File: src/rtl/bnn_conv_engine_if.sv
// bnn_conv_engine_if: job handshake plus input, output and weight SRAM ports of bnn_conv_engine.
// master = the engine, slave = the host and SRAM side.
interface bnn_conv_engine_if #(
    parameter int DATA_W = 16,
    parameter int ADDR_W = 12
);
    logic              dut_run;
    logic              dut_busy;
    logic [ADDR_W-1:0] dut_sram_read_address;
    logic [DATA_W-1:0] sram_dut_read_data;
    logic [ADDR_W-1:0] dut_sram_write_address;
    logic [DATA_W-1:0] dut_sram_write_data;
    logic              dut_sram_write_enable;
    logic [ADDR_W-1:0] dut_wmem_read_address;
    logic [DATA_W-1:0] wmem_dut_read_data;

    modport master (
        input  dut_run,
        output dut_busy,
        output dut_sram_read_address,
        input  sram_dut_read_data,
        output dut_sram_write_address,
        output dut_sram_write_data,
        output dut_sram_write_enable,
        output dut_wmem_read_address,
        input  wmem_dut_read_data
    );

    modport slave (
        output dut_run,
        input  dut_busy,
        input  dut_sram_read_address,
        output sram_dut_read_data,
        input  dut_sram_write_address,
        input  dut_sram_write_data,
        input  dut_sram_write_enable,
        input  dut_wmem_read_address,
        output wmem_dut_read_data
    );
endinterface

File: src/rtl/bnn_conv_engine.sv
// bnn_conv_engine: streams binary matrices from SRAM through one 3x3 XNOR-popcount kernel.
// Build option: define CONV_ZERO_PAD_EN for zero-padded "same" output (N rows of N bits per matrix).
module bnn_conv_engine #(
    parameter int                DATA_W    = 16,
    parameter int                ADDR_W    = 12,
    parameter logic [ADDR_W-1:0] WMEM_ADDR = ADDR_W'(1),
    parameter int                THRESH    = 5,
    parameter logic [DATA_W-1:0] TERM_WORD = DATA_W'(16'h00FF)
) (
    input logic               clk,
    input logic               reset,
    bnn_conv_engine_if.master bus
);

    localparam int CW = 6;
`ifdef CONV_ZERO_PAD_EN
    localparam bit PAD = 1'b1;
`else
    localparam bit PAD = 1'b0;
`endif
    localparam logic [CW-1:0] FILL_LAST = PAD ? CW'(0) : CW'(1);

    typedef enum logic [2:0] {
        S_IDLE,
        S_WFETCH,
        S_HDR,
        S_FILL,
        S_OUT,
        S_DONE
    } state_t;

    state_t            state;
    state_t            state_nxt;
    logic [ADDR_W-1:0] rd_addr;
    logic [ADDR_W-1:0] wr_addr;
    logic [ADDR_W-1:0] wmem_addr;
    logic [8:0]        w_q;
    logic              w_pending;
    logic [CW-1:0]     n_q;
    logic [CW-1:0]     row_cnt;
    logic [DATA_W-1:0] win0;
    logic [DATA_W-1:0] win1;

    logic [CW-1:0]     hdr_n;
    logic              hdr_ok;
    logic [CW-1:0]     out_n;
    logic [CW-1:0]     out_last;
    logic [DATA_W-1:0] row_in;
    logic [2:0][DATA_W+1:0] ext;
    logic [8:0]        taps;
    logic [DATA_W-1:0] conv_bits;
    logic              write_en;
    logic              wmem_unused;

    function automatic logic [3:0] popcount9(input logic [8:0] v);
        logic [3:0] s;
        s = '0;
        for (int k = 0; k < 9; k++) s = s + {3'b000, v[k]};
        return s;
    endfunction

    assign wmem_unused = &{1'b0, bus.wmem_dut_read_data[DATA_W-1:9]};

    assign hdr_n    = {{(CW-5){1'b0}}, bus.sram_dut_read_data[4:0]};
    assign hdr_ok   = (bus.sram_dut_read_data != TERM_WORD) &&
                      (hdr_n >= CW'(3)) && (hdr_n <= CW'(DATA_W));
    assign out_n    = PAD ? n_q : n_q - CW'(2);
    assign out_last = PAD ? n_q : n_q - CW'(1);

    // Incoming row trimmed to N columns; the padded build's extra flush cycle sees an all-zero row.
    always_comb begin
        row_in = '0;
        for (int c = 0; c < DATA_W; c++)
            row_in[c] = bus.sram_dut_read_data[c] && (CW'(c) < n_q);
        if (PAD && row_cnt == n_q) row_in = '0;
    end

    // ext[i][c+j] is element (row i of the window, column c+j-offset); padding shifts in a zero column.
    always_comb begin
        ext[0]    = PAD ? {1'b0, win0, 1'b0}   : {2'b00, win0};
        ext[1]    = PAD ? {1'b0, win1, 1'b0}   : {2'b00, win1};
        ext[2]    = PAD ? {1'b0, row_in, 1'b0} : {2'b00, row_in};
        taps      = '0;
        conv_bits = '0;
        for (int c = 0; c < DATA_W; c++) begin
            for (int i = 0; i < 3; i++)
                for (int j = 0; j < 3; j++)
                    taps[3*i+j] = ext[i][c+j];
            conv_bits[c] = (popcount9(~(taps ^ w_q)) >= 4'(THRESH)) && (CW'(c) < out_n);
        end
    end

    always_ff @(posedge clk) begin
        if (reset) state <= S_IDLE;
        else       state <= state_nxt;
    end

    // NOTE: every signal driven here gets a default first so no path leaves it unassigned (no latch).
    always_comb begin
        state_nxt    = state;
        bus.dut_busy = 1'b0;
        write_en     = 1'b0;
        case (state)
            S_IDLE: begin
                if (bus.dut_run) state_nxt = S_WFETCH;
            end
            S_WFETCH: begin
                bus.dut_busy = 1'b1;
                state_nxt    = S_HDR;
            end
            S_HDR: begin
                bus.dut_busy = 1'b1;
                state_nxt    = hdr_ok ? S_FILL : S_DONE;
            end
            S_FILL: begin
                bus.dut_busy = 1'b1;
                if (row_cnt == FILL_LAST) state_nxt = S_OUT;
            end
            S_OUT: begin
                bus.dut_busy = 1'b1;
                write_en     = !reset;
                if (row_cnt == out_last) state_nxt = S_HDR;
            end
            S_DONE: begin
                state_nxt = S_IDLE;
            end
            default: state_nxt = S_IDLE;
        endcase
        bus.dut_sram_write_enable  = write_en;
        bus.dut_sram_write_address = write_en ? wr_addr : '0;
        bus.dut_sram_write_data    = write_en ? conv_bits : '0;
    end

    assign bus.dut_sram_read_address = rd_addr;
    assign bus.dut_wmem_read_address = wmem_addr;

    // The read pointer advances every streaming cycle, so data always belongs to the previous address.
    // NOTE: registered state uses non-blocking assignments so all updates see pre-edge values.
    always_ff @(posedge clk) begin
        if (reset) begin
            rd_addr   <= '0;
            wr_addr   <= '0;
            wmem_addr <= '0;
            w_q       <= '0;
            w_pending <= 1'b0;
            n_q       <= '0;
            row_cnt   <= '0;
            win0      <= '0;
            win1      <= '0;
        end else begin
            case (state)
                S_IDLE: begin
                    if (bus.dut_run) begin
                        rd_addr   <= '0;
                        wr_addr   <= '0;
                        wmem_addr <= WMEM_ADDR;
                    end
                end
                S_WFETCH: begin
                    rd_addr   <= rd_addr + ADDR_W'(1);
                    w_pending <= 1'b1;
                end
                S_HDR: begin
                    rd_addr <= rd_addr + ADDR_W'(1);
                    if (w_pending) begin
                        w_q       <= bus.wmem_dut_read_data[8:0];
                        w_pending <= 1'b0;
                    end
                    n_q     <= hdr_n;
                    row_cnt <= '0;
                    win0    <= '0;
                    win1    <= '0;
                end
                S_FILL: begin
                    rd_addr <= rd_addr + ADDR_W'(1);
                    row_cnt <= row_cnt + CW'(1);
                    win0    <= win1;
                    win1    <= row_in;
                end
                S_OUT: begin
                    // The padded build holds the pointer one cycle so the next header lands in HDR.
                    if (!(PAD && row_cnt == n_q - CW'(1))) rd_addr <= rd_addr + ADDR_W'(1);
                    row_cnt <= row_cnt + CW'(1);
                    win0    <= win1;
                    win1    <= row_in;
                    wr_addr <= wr_addr + ADDR_W'(1);
                end
                S_DONE: begin
                    rd_addr   <= '0;
                    wmem_addr <= '0;
                end
                default: ;
            endcase
        end
    end

endmodule

File: src/flat_wrapper.sv
// flat-port wrapper written by rule: the top's interface ports become plain ports
module bnn_conv_engine_flat 
#(
    parameter int                DATA_W    = 16,
    parameter int                ADDR_W    = 12,
    parameter logic [ADDR_W-1:0] WMEM_ADDR = ADDR_W'(1),
    parameter int                THRESH    = 5,
    parameter logic [DATA_W-1:0] TERM_WORD = DATA_W'(16'h00FF)
)
  (clk, reset, bus_dut_run, bus_dut_busy, bus_dut_sram_read_address, bus_sram_dut_read_data, bus_dut_sram_write_address, bus_dut_sram_write_data, bus_dut_sram_write_enable, bus_dut_wmem_read_address, bus_wmem_dut_read_data);
  bnn_conv_engine_if #(.DATA_W(DATA_W), .ADDR_W(ADDR_W)) bus_i ();
  input logic clk;
  input logic reset;
  input wire logic [$bits(bus_i.dut_run)-1:0] bus_dut_run;
  output wire logic [$bits(bus_i.dut_busy)-1:0] bus_dut_busy;
  output wire logic [$bits(bus_i.dut_sram_read_address)-1:0] bus_dut_sram_read_address;
  input wire logic [$bits(bus_i.sram_dut_read_data)-1:0] bus_sram_dut_read_data;
  output wire logic [$bits(bus_i.dut_sram_write_address)-1:0] bus_dut_sram_write_address;
  output wire logic [$bits(bus_i.dut_sram_write_data)-1:0] bus_dut_sram_write_data;
  output wire logic [$bits(bus_i.dut_sram_write_enable)-1:0] bus_dut_sram_write_enable;
  output wire logic [$bits(bus_i.dut_wmem_read_address)-1:0] bus_dut_wmem_read_address;
  input wire logic [$bits(bus_i.wmem_dut_read_data)-1:0] bus_wmem_dut_read_data;
  assign bus_i.dut_run = bus_dut_run;
  assign bus_dut_busy = bus_i.dut_busy;
  assign bus_dut_sram_read_address = bus_i.dut_sram_read_address;
  assign bus_i.sram_dut_read_data = bus_sram_dut_read_data;
  assign bus_dut_sram_write_address = bus_i.dut_sram_write_address;
  assign bus_dut_sram_write_data = bus_i.dut_sram_write_data;
  assign bus_dut_sram_write_enable = bus_i.dut_sram_write_enable;
  assign bus_dut_wmem_read_address = bus_i.dut_wmem_read_address;
  assign bus_i.wmem_dut_read_data = bus_wmem_dut_read_data;
  bnn_conv_engine #(.DATA_W(DATA_W), .ADDR_W(ADDR_W), .WMEM_ADDR(WMEM_ADDR), .THRESH(THRESH), .TERM_WORD(TERM_WORD)) u_core (.clk(clk), .reset(reset), .bus(bus_i));
endmodule
File: config.mk
export PLATFORM = asap7
export DESIGN_NAME = bnn_conv_engine_flat
export DESIGN_NICKNAME = d
export VERILOG_FILES = /design/src/rtl/bnn_conv_engine_if.sv /design/src/rtl/bnn_conv_engine.sv /design/src/flat_wrapper.sv
export SDC_FILE = /design/constraint.sdc
export NUM_CORES = 1
export LEC_CHECK = 0
export ABC_CLOCK_PERIOD_IN_PS = 546
export BUFFER_PORTS_ARGS = -buffer_cell BUFx2_ASAP7_75t_R
export CAP_MARGIN = 0
export CORE_ASPECT_RATIO = 2
export CORE_MARGIN = 3
export CORE_UTILIZATION = 45
export CORNER = BC
export CTS_CLUSTER_SIZE = 40
export DETAILED_ROUTE_END_ITERATION = 8
export PLACE_DENSITY = 0.76
export SETUP_SLACK_MARGIN = 50.0
export SLEW_MARGIN = 5
export SYNTH_ARGS = -nofsm -noshare
export SYNTH_HDL_FRONTEND = slang
export SYNTH_SLANG_ARGS = --single-unit
export TNS_END_PERCENT = 100
File: constraint.sdc
# times in ps, capacitances in fF
create_clock -name clk -period 546 [get_ports clk]
set_clock_uncertainty 15 [all_clocks]
set_input_delay 109.2 -clock clk [delete_from_list [all_inputs] [get_ports clk]]
set_output_delay 109.2 -clock clk [all_outputs]
set_load 1 [all_outputs]
* Word-level counts from Yosys, hierarchy flattened
Cells that the tools add are included.
Storage, ports and cells: output and inout bits 54, logic and storage cells 302, bits in registers 92, bits of input ports 35
Cells by class: bitwise logic cells 32, add/sub/neg operators 133, order comparisons 50, eq/ne operators 11, reductions and logical operators 48, muxes and demuxes 18
Operator list (number):
- 4-bit by 1-bit adder with 4-bit output | 112
- 9-bit NOT | 16
- 9-bit bitwise XOR | 14
- 4-bit by 3-bit >= comparator with 1-bit output, second input constant | 16
- 16-bit one-hot mux with 2 select lines | 2
- 4-bit by 6-bit < comparator with 1-bit output, first input constant | 8
- 12-bit one-hot mux with 2 select lines | 2
- 4-bit by 5-bit < comparator with 1-bit output, first input constant | 8
- 12-bit 2-to-1 mux | 3
- 12-bit one-hot mux with 3 select lines | 1
- 1-bit logical AND | 34
- 1-bit by 1-bit adder with 2-bit output | 16
- 12-bit by 1-bit adder with 12-bit output, second input constant | 2
- 3-bit by 6-bit < comparator with 1-bit output, first input constant | 4
- 3-bit by 5-bit < comparator with 1-bit output, first input constant | 4
- 16-bit 2-to-1 mux | 1
- 16-bit by 8-bit inequality test with 1-bit output, second input constant | 1
- 3-bit one-hot mux with 5 select lines | 1
- 1-bit by 6-bit < comparator with 1-bit output, first input constant | 2
- 2-bit by 6-bit < comparator with 1-bit output, first input constant | 2
- 3-bit 2-to-1 mux | 4
- 6-bit one-hot mux with 2 select lines | 1
- 1-bit by 5-bit < comparator with 1-bit output, first input constant | 2
- 2-bit by 5-bit < comparator with 1-bit output, first input constant | 2
- 24 further kinds | 34

* Depth between registers and ports, before layout
Gate-level depths: netlist of run 1.
word-level depth 15, depth in mapped cells 13, mapped depth without buffers 12

* Worst setup path after synthesis of run 1
Ideal clock, no wire load.
kind register to output, from register u_core.w_q[0], to output port bus_dut_sram_write_data[13], arrival time 338.0 ps, stages on the path, launching flop included 13, setup slack 83.8 ps, buffers on the path 1, required time 421.8 ps, cell sequence DFFHQNx1 > BUFx3 > XNOR2x2 > XNOR2x2 > XOR2x2 > FAx1 > FAx1 > INVx1 > OR3x1 > AO32x1 > OA211x2 > OR3x1 > AOI211x1
On the way: cells in the longest elaborated chain, start to end 13
RTL lines:
- from (decl) | line bnn_conv_engine.sv:37 | logic [8:0] w_q;
- from (signal assigned) | line bnn_conv_engine.sv:166 | w_q <= bus.wmem_dut_read_data[8:0];
- 9-bit bitwise XOR | line bnn_conv_engine.sv:89 | conv_bits[c] = (popcount9(~(taps ^ w_q)) >= 4'(THRESH)) && (CW'(c) < out_n);
- 9-bit NOT | line bnn_conv_engine.sv:89
- 1-bit by 1-bit adder with 2-bit output | line bnn_conv_engine.sv:58 | for (int k = 0; k < 9; k++) s = s + {3'b000, v[k]};
- 4-bit by 1-bit adder with 4-bit output (7 in a row) | line bnn_conv_engine.sv:58
- 4-bit by 3-bit >= comparator with 1-bit output | line bnn_conv_engine.sv:89
- 1-bit logical AND | line bnn_conv_engine.sv:89
- 16-bit 2-to-1 mux | line bnn_conv_engine.sv:131 | bus.dut_sram_write_data = write_en ? conv_bits : '0;
- to (decl) | line flat_wrapper.sv:19 | output wire logic [$bits(bus_i.dut_sram_write_data)-1:0] bus_dut_sram_write_data;
No other way between the ends.

* Worst setup path after layout of run 1
from register u_core.w_q[1], to output port bus_dut_sram_write_data[13]
Same word-level chain as after synthesis.

==> metrics, run 1 <==
fmax 1.95 GHz; num ports about 90; Sw Pwr 0.000274 W; Fin Setup TNS 0 ps; sw frac a little over a third; area grow syn2layout 10.0%; Yosys reg bits 81; drt pass-1 iters 4; max_cap viols 0; Synth Warn # 1; CTS Buf Count 9; final slew viol count 0; M3 usage 15.7%; VDD IR-drop max 2340 uV; drt drc 0; Clock Sinks ~80; smallest hold slack 32.6 ps; routed len/inst 2.38 um; TritonCTS clock tree done; clock network fraction of design power 26.2%; Clock Path Buffers 2; Tmin final about 510 ps; Hold Crit Depth 2; layer with the highest usage M3; Seq pwr share 32.6%; Synth Instances 942; top_reg_cell synth DFFHQNx1; Crit Path Class flip-flop to output pin; core area 260 um^2; grt ovf 0; Tcrit/Tclk final 93.7%; n_diodes 0; vias post-DR 8229; Worst Tran Pin Value 247 ps; placed wire-length estimate between 2 and 2.5 mm; crit-path max FO 4; CP Launch Type flip-flop; worst relative slew slack 22.9%; Comb pwr share 41.2%; cell area after synthesis roughly 120 um^2; vias in the first global route between 7000 and 8000; Seq/Total Area, Yosys 19.9%; die footprint 507 um^2; largest net degree at the start of global routing 37; placer congestion estimate between 0.5 and 0.6; Hold EP u_core.bus.dut_sram_read_address[11]$_SDFFE_PP0P_; Worst R2R Start u_core.state[1]$_SDFFE_PP0P_; RR Endpoint u_core.win1[1]$_SDFFE_PP0P_; nets@finish roughly 1100; CTS Hold Bufs 0; Worst-path clk slew 15 ps; ys async rst share 0%; Worst Setup End Kind output pin; Final Hold Fails 0; worst min-delay path category flip-flop to flip-flop; die span in y 29.0 um; num rows 84; Req. time, crit path ~420 ps; vias per inst 6.98; r2r worst-path depth 6; internal power 0.000478 W; final setup vio count 0; Final ANT Viol Nets 0; final wirelength about 2.8 mm; gr usage total 6.67%; initial core utilization 45.8%; reg2reg setup slack between 200 and 250 ps; Syn Area/Cell 0.126 um^2; DRT iter0 DRCs 147; port buffer count 70; Clock Latency Late Sink approximately 44 ps; unrepaired setup endpoints after global routing yes; LEAKAGE 92.9 nW; share of cells above drive strength 1 44.3%; M4 Usage GRT 2.79%; Worst Path Arrival 387 ps; H-tree levels 3; hold path start u_core.bus.dut_sram_read_address[11]$_SDFFE_PP0P_; Root Buffer BUFx8; GR Layer Usage M2 between 10% and 20%; Distinct cells, synth 38; Die Wd ~17 um; run status finished clean; first-pass GRT wire length 4.21 mm; pwr/cell area 5750 nW/um^2
==> state kept, by name (all words and copies together), names as in the netlist <==
signal,count
u_core.win0,16
u_core.win1,16
u_core.n_q,5
u_core.w_pending,1
u_core.wr_addr,12
u_core.row_cnt,6
u_core.bus.dut_wmem_read_address,1
u_core.w_q,9
u_core.bus.dut_sram_read_address,12
u_core.state,3
==> power by group through the flow <==
stage / Clock (W) / Combinational, W / Sequential [W]
2_1_floorplan: 0 / 0.000267 / 0.000246
3_3_place_gp: 0 / 0.000284 / 0.000253
3_5_place_dp: 0 / 0.000287 / 0.000253
4_1_cts: 0.000198 / 0.000299 / 0.000246
5_1_grt: 0.000205 / 0.000321 / 0.000246
6_report: 0.000197 / 0.000309 / 0.000245
==> worst max path at each step <==
| stage | to | from | slack, ps | depth (start not counted) |
|---|---|---|---|---|
| final | bus_dut_sram_write_data[13] | u_core.w_q[1]$_SDFFE_PP0P_ | 34 | 12 |
| after global routing | bus_dut_sram_write_data[13] | u_core.w_q[0]$_SDFFE_PP0P_ | 22 | 12 |
| after CTS | bus_dut_sram_write_data[13] | u_core.w_q[1]$_SDFFE_PP0P_ | 30 | 12 |
| after detailed placement | bus_dut_sram_write_data[13] | u_core.w_q[0]$_SDFFE_PP0P_ | 63 | 12 |
| after global placement | bus_dut_sram_write_data[13] | u_core.w_q[0]$_SDFFE_PP0P_ | 66 | 12 |
| after floorplan | bus_dut_sram_write_data[13] | u_core.w_q[0]$_SDFFE_PP0P_ | 84 | 12 |
==> cells by family (layout without fill, tap and decap cells) <==
group	after synthesis	in the layout	share of synthesized area, %
AOI/OAI and AO/OA	181	181	17.2
xor gates and xnor gates	176	176	23.8
adders and majority gates	58	58	9.53
buffers and inverters	164	223	8.06
DFF	81	81	19.9
other	1	11	0.0368
and+or+nand+nor	281	281	21.6
==> per-stage QoR <==
stage	power [W]	area [um^2]	util (%)	std cells	setup slack [ps]
after floorplan	0.000513	119	-	952	83.8
after global placement	0.000537	125	48.2	1135	66.3
after detailed placement	0.000540	125	48.2	1135	63.2
after CTS	0.000743	129	49.7	1161	29.8
after global routing	0.000771	131	50.4	1179	22.1
final	0.000752	131	50.4	1179	34.3
==> Yosys cell counts, drive strengths merged, types with 4 or more instances <==
cell,n,area share (%)
AND2,36,2.7
AND3,23,1.7
AND4,9,0.77
AO21,42,3.1
AO221,10,1.2
AOI21,23,2.3
AOI211,4,0.59
BUF,72,4.7
DFFHQN,81,20
FA,51,8.8
INV,92,3.4
MAJ,7,0.77
NAND2,53,4.0
NOR2,62,4.6
NOR3,4,0.54
OA21,49,4.2
OA211,25,2.5
OAI21,13,1.3
OAI22,8,0.98
OR2,13,0.96
OR3,58,4.3
OR4,16,1.4
OR5,5,0.49
XNOR2,132,18
XOR2,44,5.9
==> cells in the final DEF (no fill, tap or decap), types with 4 or more instances in the layout <==
cell type	netlist	routed
AND4x1	9	9
TIELOx1	1	11
AOI211x1	4	4
DFFHQNx2	0	4
NOR3x1	4	4
OR2x2	13	13
OR5x1	5	5
MAJx2	7	7
AND2x2	35	35
OAI22x1	8	8
OA211x2	25	25
INVx1	92	91
AOI21x1	23	23
AND3x1	23	23
AO21x1	42	42
DFFHQNx1	81	77
XNOR2x2	132	132
OR3x1	57	57
OA21x2	49	49
OAI21x1	13	13
BUFx8	0	9
BUFx6f	2	4
NOR2x1	62	62
BUFx3	11	47
XOR2x2	44	44
OR4x1	16	16
AO221x1	10	10
NAND2x1	52	52
BUFx2	59	64
FAx1	51	51
==> per-layer routing <==
metal  wire, um  vias to the layer above
M7            0                        -
M6            0                        0
M5          126                        2
M4          317                       67
M3         1570                      453
M2          794                     4621
M1            -                     3086
==> repair_timing <==
item	CTS	global route
resized for setup	9	5
hold endpoints to repair	0	0
setup endpoints to repair	13	14
pin swaps	34	28
cloned	0	0
setup buffers	10	18
==> worst max-delay path, cell delays in order (launching register included) <==
cell and delay (ps):
DFFHQNx1 42, XNOR2x2 33, XNOR2x2 25, XOR2x2 27, FAx1 46, FAx1 32, INVx1 16, OR3x1 25
AO32x1 23, OA211x2 27, OR3x1 20, AOI211x1 10, BUFx3 17
==> layout make-up <==
| class | count | area [um^2] |
|---|---|---|
| clock buffer | 11 | 1.88 |
| clock inverter | 5 | 0.787 |
| fill | 1315 | 129 |
| inverter | 92 | 4.04 |
| multi-input combinational | 696 | 85.6 |
| sequential | 81 | 23.7 |
| tap | 168 | 4.90 |
| tie | 11 | 0.481 |
| timing repair buffer | 115 | 9.40 |
No activity file was read; power rests on OpenSTA's default activity.
==> inputs of run 2 (changes only) <==
Settings changed: ABC_CLOCK_PERIOD_IN_PS 546 to 640.
Clock period 546 ps to 640 ps, I/O delays scaled along.
==> run 2 against run 1 <==
Effect of this change:
- final area decreased by 2.6%
- sequential share of layout area increased by 0.44 points
- sequential power decreased by 13%
==> metrics, run 2 (synthesis gave the netlist of run 1 again) <==
Tcrit/Tclk final 87.4%; Seq pwr share 33.6% (+1.0 points); final slew viol count 0 (unchanged); gr usage total 6.62% (-0.053 points); final wirelength 2.78 mm (-1.0%); VDD IR-drop max 1720 uV (-26%); Inst Count DP 1127 (-0.70%); DRT iter0 DRCs 217 (+48%); Final Hold Fails 0 (unchanged); commonest non-fill, non-tap cells in the layout 132 x XNOR2x2, 92 x INVx1, 81 x DFFHQNx1; vias in the first global route 7791 (-1.7%); routed len/inst 2.43 um (+2.1%); vias post-DR 8048 (-2.2%); Setup WS post-layout 80.4 ps (+46.0 ps); LEAKAGE 87.4 nW (-6.0%); CTS Hold Bufs 0 (unchanged); M2 wire length 798 um (+0.50%); unrepaired setup endpoints after global routing no; share of cells above drive strength 1 41.7% (-2.6 points); placer congestion estimate 0.585 (+0.76%); area grow syn2layout 7.18%; Crit Path Class flip-flop to output pin; Worst Path Arrival 417 ps (+29 ps); CP Launch Type flip-flop; Largest regs u_core.win0 x16, u_core.win1 x16; port buffer count 70 (unchanged); pre-CTS WS 121 ps (+57.5 ps); Req. time, crit path 497 ps (+75 ps); CTS Buf Count 9 (unchanged); nets@finish 1056 (-3.3%); Tmin final 560 ps; worst min-delay path category flip-flop to flip-flop; run status finished clean; n_diodes 0 (unchanged); placed wire-length estimate 2.09 mm (-1.8%); Clock Sinks 81 (unchanged); sw frac 34.9% (-1.5 points); crit-path max FO 19 (+15); drt drc 0 (unchanged); core area 260 um^2 (unchanged); TritonCTS clock tree done; drt pass-1 iters 6 (+2); smallest hold slack 31.2 ps (-1.40 ps); initial core utilization 45.8% (unchanged); Layout Cells excl Fill 1143 (-3.1%); setup bufs post-CTS 0 (-10); grt ovf 0 (unchanged); first-pass GRT wire length 4.16 mm (-1.2%); max_cap viols 0 (unchanged); r2r worst-path depth 6 (unchanged); post-cts repair resize count 0 (-9); Clock Latency Late Sink 44 ps (about the same); Worst Setup End Kind output pin; Clock Path Buffers 2 (unchanged); Sw Pwr 0.000221 W (-19%); Worst-path clk slew 15 ps (about the same); clock network fraction of design power 28.3% (+2.1 points); fmax 1.79 GHz; Die Wd 17.5 um (unchanged); M4 wire length 316 um (-0.32%); H-tree levels 3 (unchanged); largest net degree at the start of global routing 35 (-5.4%); internal power 0.000413 W (-14%); die span in y 29.0 um (unchanged); commonest non-fill, non-tap cell in the layout XNOR2x2; routed wl M3 1.52 mm (-2.9%); die footprint 507 um^2 (unchanged); final setup vio count 0 (unchanged); pwr/cell area 4980 nW/um^2 (-13%); num rows 84 (unchanged); Final ANT Viol Nets 0 (unchanged); Root Buffer BUFx8; Fin Setup TNS 0 ps (unchanged); Comb pwr share 38.1% (-3.1 points); Worst Tran Pin Value 257 ps (+9.64 ps); num ports 89 (unchanged); worst relative slew slack 19.8% (-3.0 points); Layout Utilization 49.1% (-1.3 points); Hold Crit Depth 2 (unchanged); vias per inst 7.04 (+0.88%)
[run 2: changes by cell type in the layout (fill, tap and decap cells not counted), sizes merged]
cell	delta
BUF	-33
INV	-3
[run 2: per-layer routing]
layer,GRT usage (%),share of wire (%)
M2,11.0,29
M3,15.4,55
M4,2.87,11
M5,2.57,5.0
M6,0,0
M7,0,0
[run 2: critical path: stages, from the launching register on]
cell	delay [ps]
DFFHQNx1	84
OR3x1	43
OR2x2	22
AO21x1	26
XNOR2x2	28
FAx1	28
INVx1	16
OR4x1	26
AO32x1	21
OA211x2	27
OR3x1	21
AOI211x1	10
BUFx2	19
[run 2: power by group through the flow]
stage                     Combinational (W)  Clock, W  Sequential (W)
final                              0.000242  0.000179        0.000213
after global routing               0.000251  0.000186        0.000214
after CTS                          0.000241  0.000180        0.000213
after detailed placement           0.000240         0        0.000219
after global placement             0.000238         0        0.000219
after floorplan                    0.000228         0        0.000209
[run 2: worst paths after layout]
check | slack [ps] | startpoint | endpoint
worst max-delay path | 80 | u_core.n_q[1]$_SDFFE_PP0P_ | bus_dut_sram_write_data[13]
worst min-delay path | 31 | u_core.bus.dut_sram_read_address[11]$_SDFFE_PP0P_ | u_core.bus.dut_sram_read_address[11]$_SDFFE_PP0P_
worst max register to register | 329 | u_core.state[1]$_SDFFE_PP0P_ | u_core.win1[1]$_SDFFE_PP0P_
worst min register to register | 31 | u_core.bus.dut_sram_read_address[11]$_SDFFE_PP0P_ | u_core.bus.dut_sram_read_address[11]$_SDFFE_PP0P_
[run 2: through the flow]
| step | power, W | area (um^2) |
|---|---|---|
| after floorplan | 0.000437 | 119 |
| after global placement | 0.000457 | 125 |
| after detailed placement | 0.000460 | 125 |
| after CTS | 0.000634 | 127 |
| after global routing | 0.000650 | 127 |
| final | 0.000634 | 127 |
[run 2: layout make-up]
type | instances | area (um^2)
timing repair buffer | 79 | 5.89
inverter | 92 | 4.02
tie | 11 | 0.481
clock buffer | 14 | 2.46
multi-input combinational | 696 | 85.6
clock inverter | 2 | 0.394
tap | 168 | 4.90
sequential | 81 | 23.6
fill | 1325 | 132
==> inputs of run 3 (changes only) <==
Settings changed: BUFFER_PORTS_ARGS -buffer_cell BUFx2_ASAP7_75t_R to not set, DONT_BUFFER_PORTS set to 1, PLACE_DENSITY 0.76 to 0.73.
==> run 3 against run 2 <==
Effect of this change:
- register-to-register slack better by 14 ps
- sequential power about the same
- critical endpoint unchanged
- sequential share of layout area up 0.79 points
- clock power up 2%
- critical path type unchanged
==> metrics, run 3 (synthesis gave the netlist of run 1 again) <==
largest net degree at the start of global routing 38 (+8.6%); Tcrit/Tclk final 85.7% (-1.8 points); max incr delay on CP 89 ps (+5 ps); Clock Path Buffers 2 (unchanged); share of cells above drive strength 1 37.1% (-4.6 points); grt ovf 0 (unchanged); routed wl M3 1.54 mm (+0.72%); Clock Latency Late Sink 44 ps (about the same); port buffer count 0 (-100%); H-tree levels 3 (unchanged); vias in the first global route 7509 (-3.6%); final setup vio count 0 (unchanged); Largest regs u_core.win0 x16, u_core.win1 x16; Worst R2R Start u_core.state[1]$_SDFFE_PP0P_; TritonCTS clock tree done; final wirelength 2.79 mm (+0.25%); commonest non-fill, non-tap cell in the layout XNOR2x2; CTS Buf Count 9 (unchanged); pwr/cell area 5140 nW/um^2 (+3.3%); Worst Tran Pin Value 174 ps (-82.6 ps); LEAKAGE 83.1 nW (-4.8%); M4 wire length 309 um (-2.2%); first-pass GRT wire length 4.15 mm (about the same); CP Launch Type flip-flop; worst path cell trace OR3x1 -> OR2x2 -> AO21x1 -> XNOR2x2 -> FAx1 -> INVx1 -> OR3x1 -> AO32x1 -> OA211x2 -> OR3x1 -> AOI211x1; Tmin final 548 ps (-11.4 ps); area grow syn2layout 2.80%; fmax 1.82 GHz (+2.1%); die span in y 29.0 um (unchanged); initial core utilization 45.8% (unchanged); Crit Path Class flip-flop to output pin; Worst Setup End Kind output pin; Root Buffer BUFx8; setup bufs post-CTS 0 (unchanged); placed wire-length estimate 2.09 mm (-0.24%); Req. time, crit path 497 ps (about the same); drt drc 0 (unchanged); n_diodes 0 (unchanged); crit-path max FO 19 (unchanged); VDD IR-drop max 1510 uV (-12%); Hold Crit Depth 2 (unchanged); Worst Path Arrival 405 ps (-11 ps); core area 260 um^2 (unchanged); slowest CP cell DFFHQNx1; vias post-DR 7822 (-2.8%); placer congestion estimate 0.582 (-0.60%); unrepaired setup endpoints after global routing no; nets@finish 984 (-6.8%); run status finished clean; Fin Setup TNS 0 ps (unchanged); r2r worst-path depth 5 (-1); gr usage total 6.65% (+0.033 points); worst min-delay path category flip-flop to flip-flop; Die Wd 17.5 um (unchanged); Worst-path clk slew 14 ps (about the same); reg2reg setup slack 342 ps (+14 ps); final slew viol count 0 (unchanged); post-cts repair resize count 0 (unchanged); num rows 84 (unchanged); Clock Sinks 81 (unchanged); M2 wire length 858 um (+7.5%); num ports 89 (unchanged); DRT iter0 DRCs 172 (-21%); routed len/inst 2.60 um (+7.0%); CTS Hold Bufs 0 (unchanged); worst relative slew slack 45.7% (+26 points); commonest non-fill, non-tap cells in the layout 132 x XNOR2x2, 92 x INVx1, 81 x DFFHQNx1; Final Hold Fails 0 (unchanged); Layout Utilization 47.1% (-2.0 points); RR Endpoint u_core.win1[14]$_SDFFE_PP0P_; drt pass-1 iters 4 (-2); Placed Area 119 um^2 (-4.2%); hold path start u_core.bus.dut_sram_read_address[11]$_SDFFE_PP0P_; Hold EP u_core.bus.dut_sram_read_address[11]$_SDFFE_PP0P_; die footprint 507 um^2 (unchanged); Final ANT Viol Nets 0 (unchanged); cell mode on critical path OR3x1; total power 0.000629 W (-0.90%); max_cap viols 0 (unchanged); Post-Layout Inst Area 122 um^2 (-4.1%); vias per inst 7.30 (+3.7%)
## run 3: cell count changes in the layout (fill, tap and decap cells not counted), sizes merged
cell	previous run	this run
INV	93	94
BUF	93	20
## run 3: through the flow
| stage | setup slack, ps | hold slack [ps] | instances |
|---|---|---|---|
| 5_1_grt | 78.8 | 33.2 | 1071 |
| 4_1_cts | 92.0 | 31.4 | 1071 |
| 3_3_place_gp | 143 | 30.3 | 1055 |
| 2_1_floorplan | 159 | 29.4 | 952 |
| 6_report | 91.8 | 31.9 | 1071 |
| 3_5_place_dp | 142 | 31.0 | 1055 |
## run 3: cell type report
class,count,area (um^2)
repair buffers,7,0.612
multi-input cells,696,85.6
inverters,92,4.02
well taps,168,4.90
tie cells,11,0.481
clock buffers,13,2.39
flip-flops and latches,81,23.6
clock inverters,3,0.539
fillers,1307,137
## run 3: worst max-delay path, delay by kind of cell, from the launching register on
| family | cells | cell delay (ps) |
|---|---|---|
| flops | 1 | 89 |
| buf+inv | 1 | 17 |
| simple gates | 4 | 108 |
| fa+ha+maj | 1 | 28 |
| compound gates | 4 | 88 |
| xor+xnor | 1 | 28 |
## run 3: metal layers
metal  track usage [%]  vias up  part of all wire [%]
M1                   -     2870                     -
M2                11.6     4499                    31
M3                15.4      407                    55
M4                3.09       46                    11
M5                1.81        0                   3.0
M6                   0        0                     0
M7                   0        -                     0
## run 3: worst max path at each step
| stage | startpoint | endpoint | slack [ps] | depth (start not counted) |
|---|---|---|---|---|
| 5_1_grt | u_core.n_q[2]$_SDFFE_PP0P_ | bus_dut_sram_write_data[13] | 79 | 11 |
| 4_1_cts | u_core.n_q[2]$_SDFFE_PP0P_ | bus_dut_sram_write_data[13] | 92 | 11 |
| 6_report | u_core.n_q[2]$_SDFFE_PP0P_ | bus_dut_sram_write_data[13] | 92 | 11 |
| 2_1_floorplan | u_core.w_q[0]$_SDFFE_PP0P_ | bus_dut_sram_write_data[13] | 159 | 12 |
| 3_5_place_dp | u_core.n_q[2]$_SDFFE_PP0P_ | bus_dut_sram_write_data[13] | 142 | 11 |
| 3_3_place_gp | u_core.n_q[2]$_SDFFE_PP0P_ | bus_dut_sram_write_data[13] | 143 | 11 |
## run 3: where the power goes
part           leakage [nW]  total, W  switching (W)  internal (W)
clock network          2.42  0.000183      0.0000803      0.000103
registers              13.3  0.000215      0.0000164      0.000199
logic                  67.4  0.000230       0.000124      0.000106
total                  83.1  0.000629       0.000220      0.000408
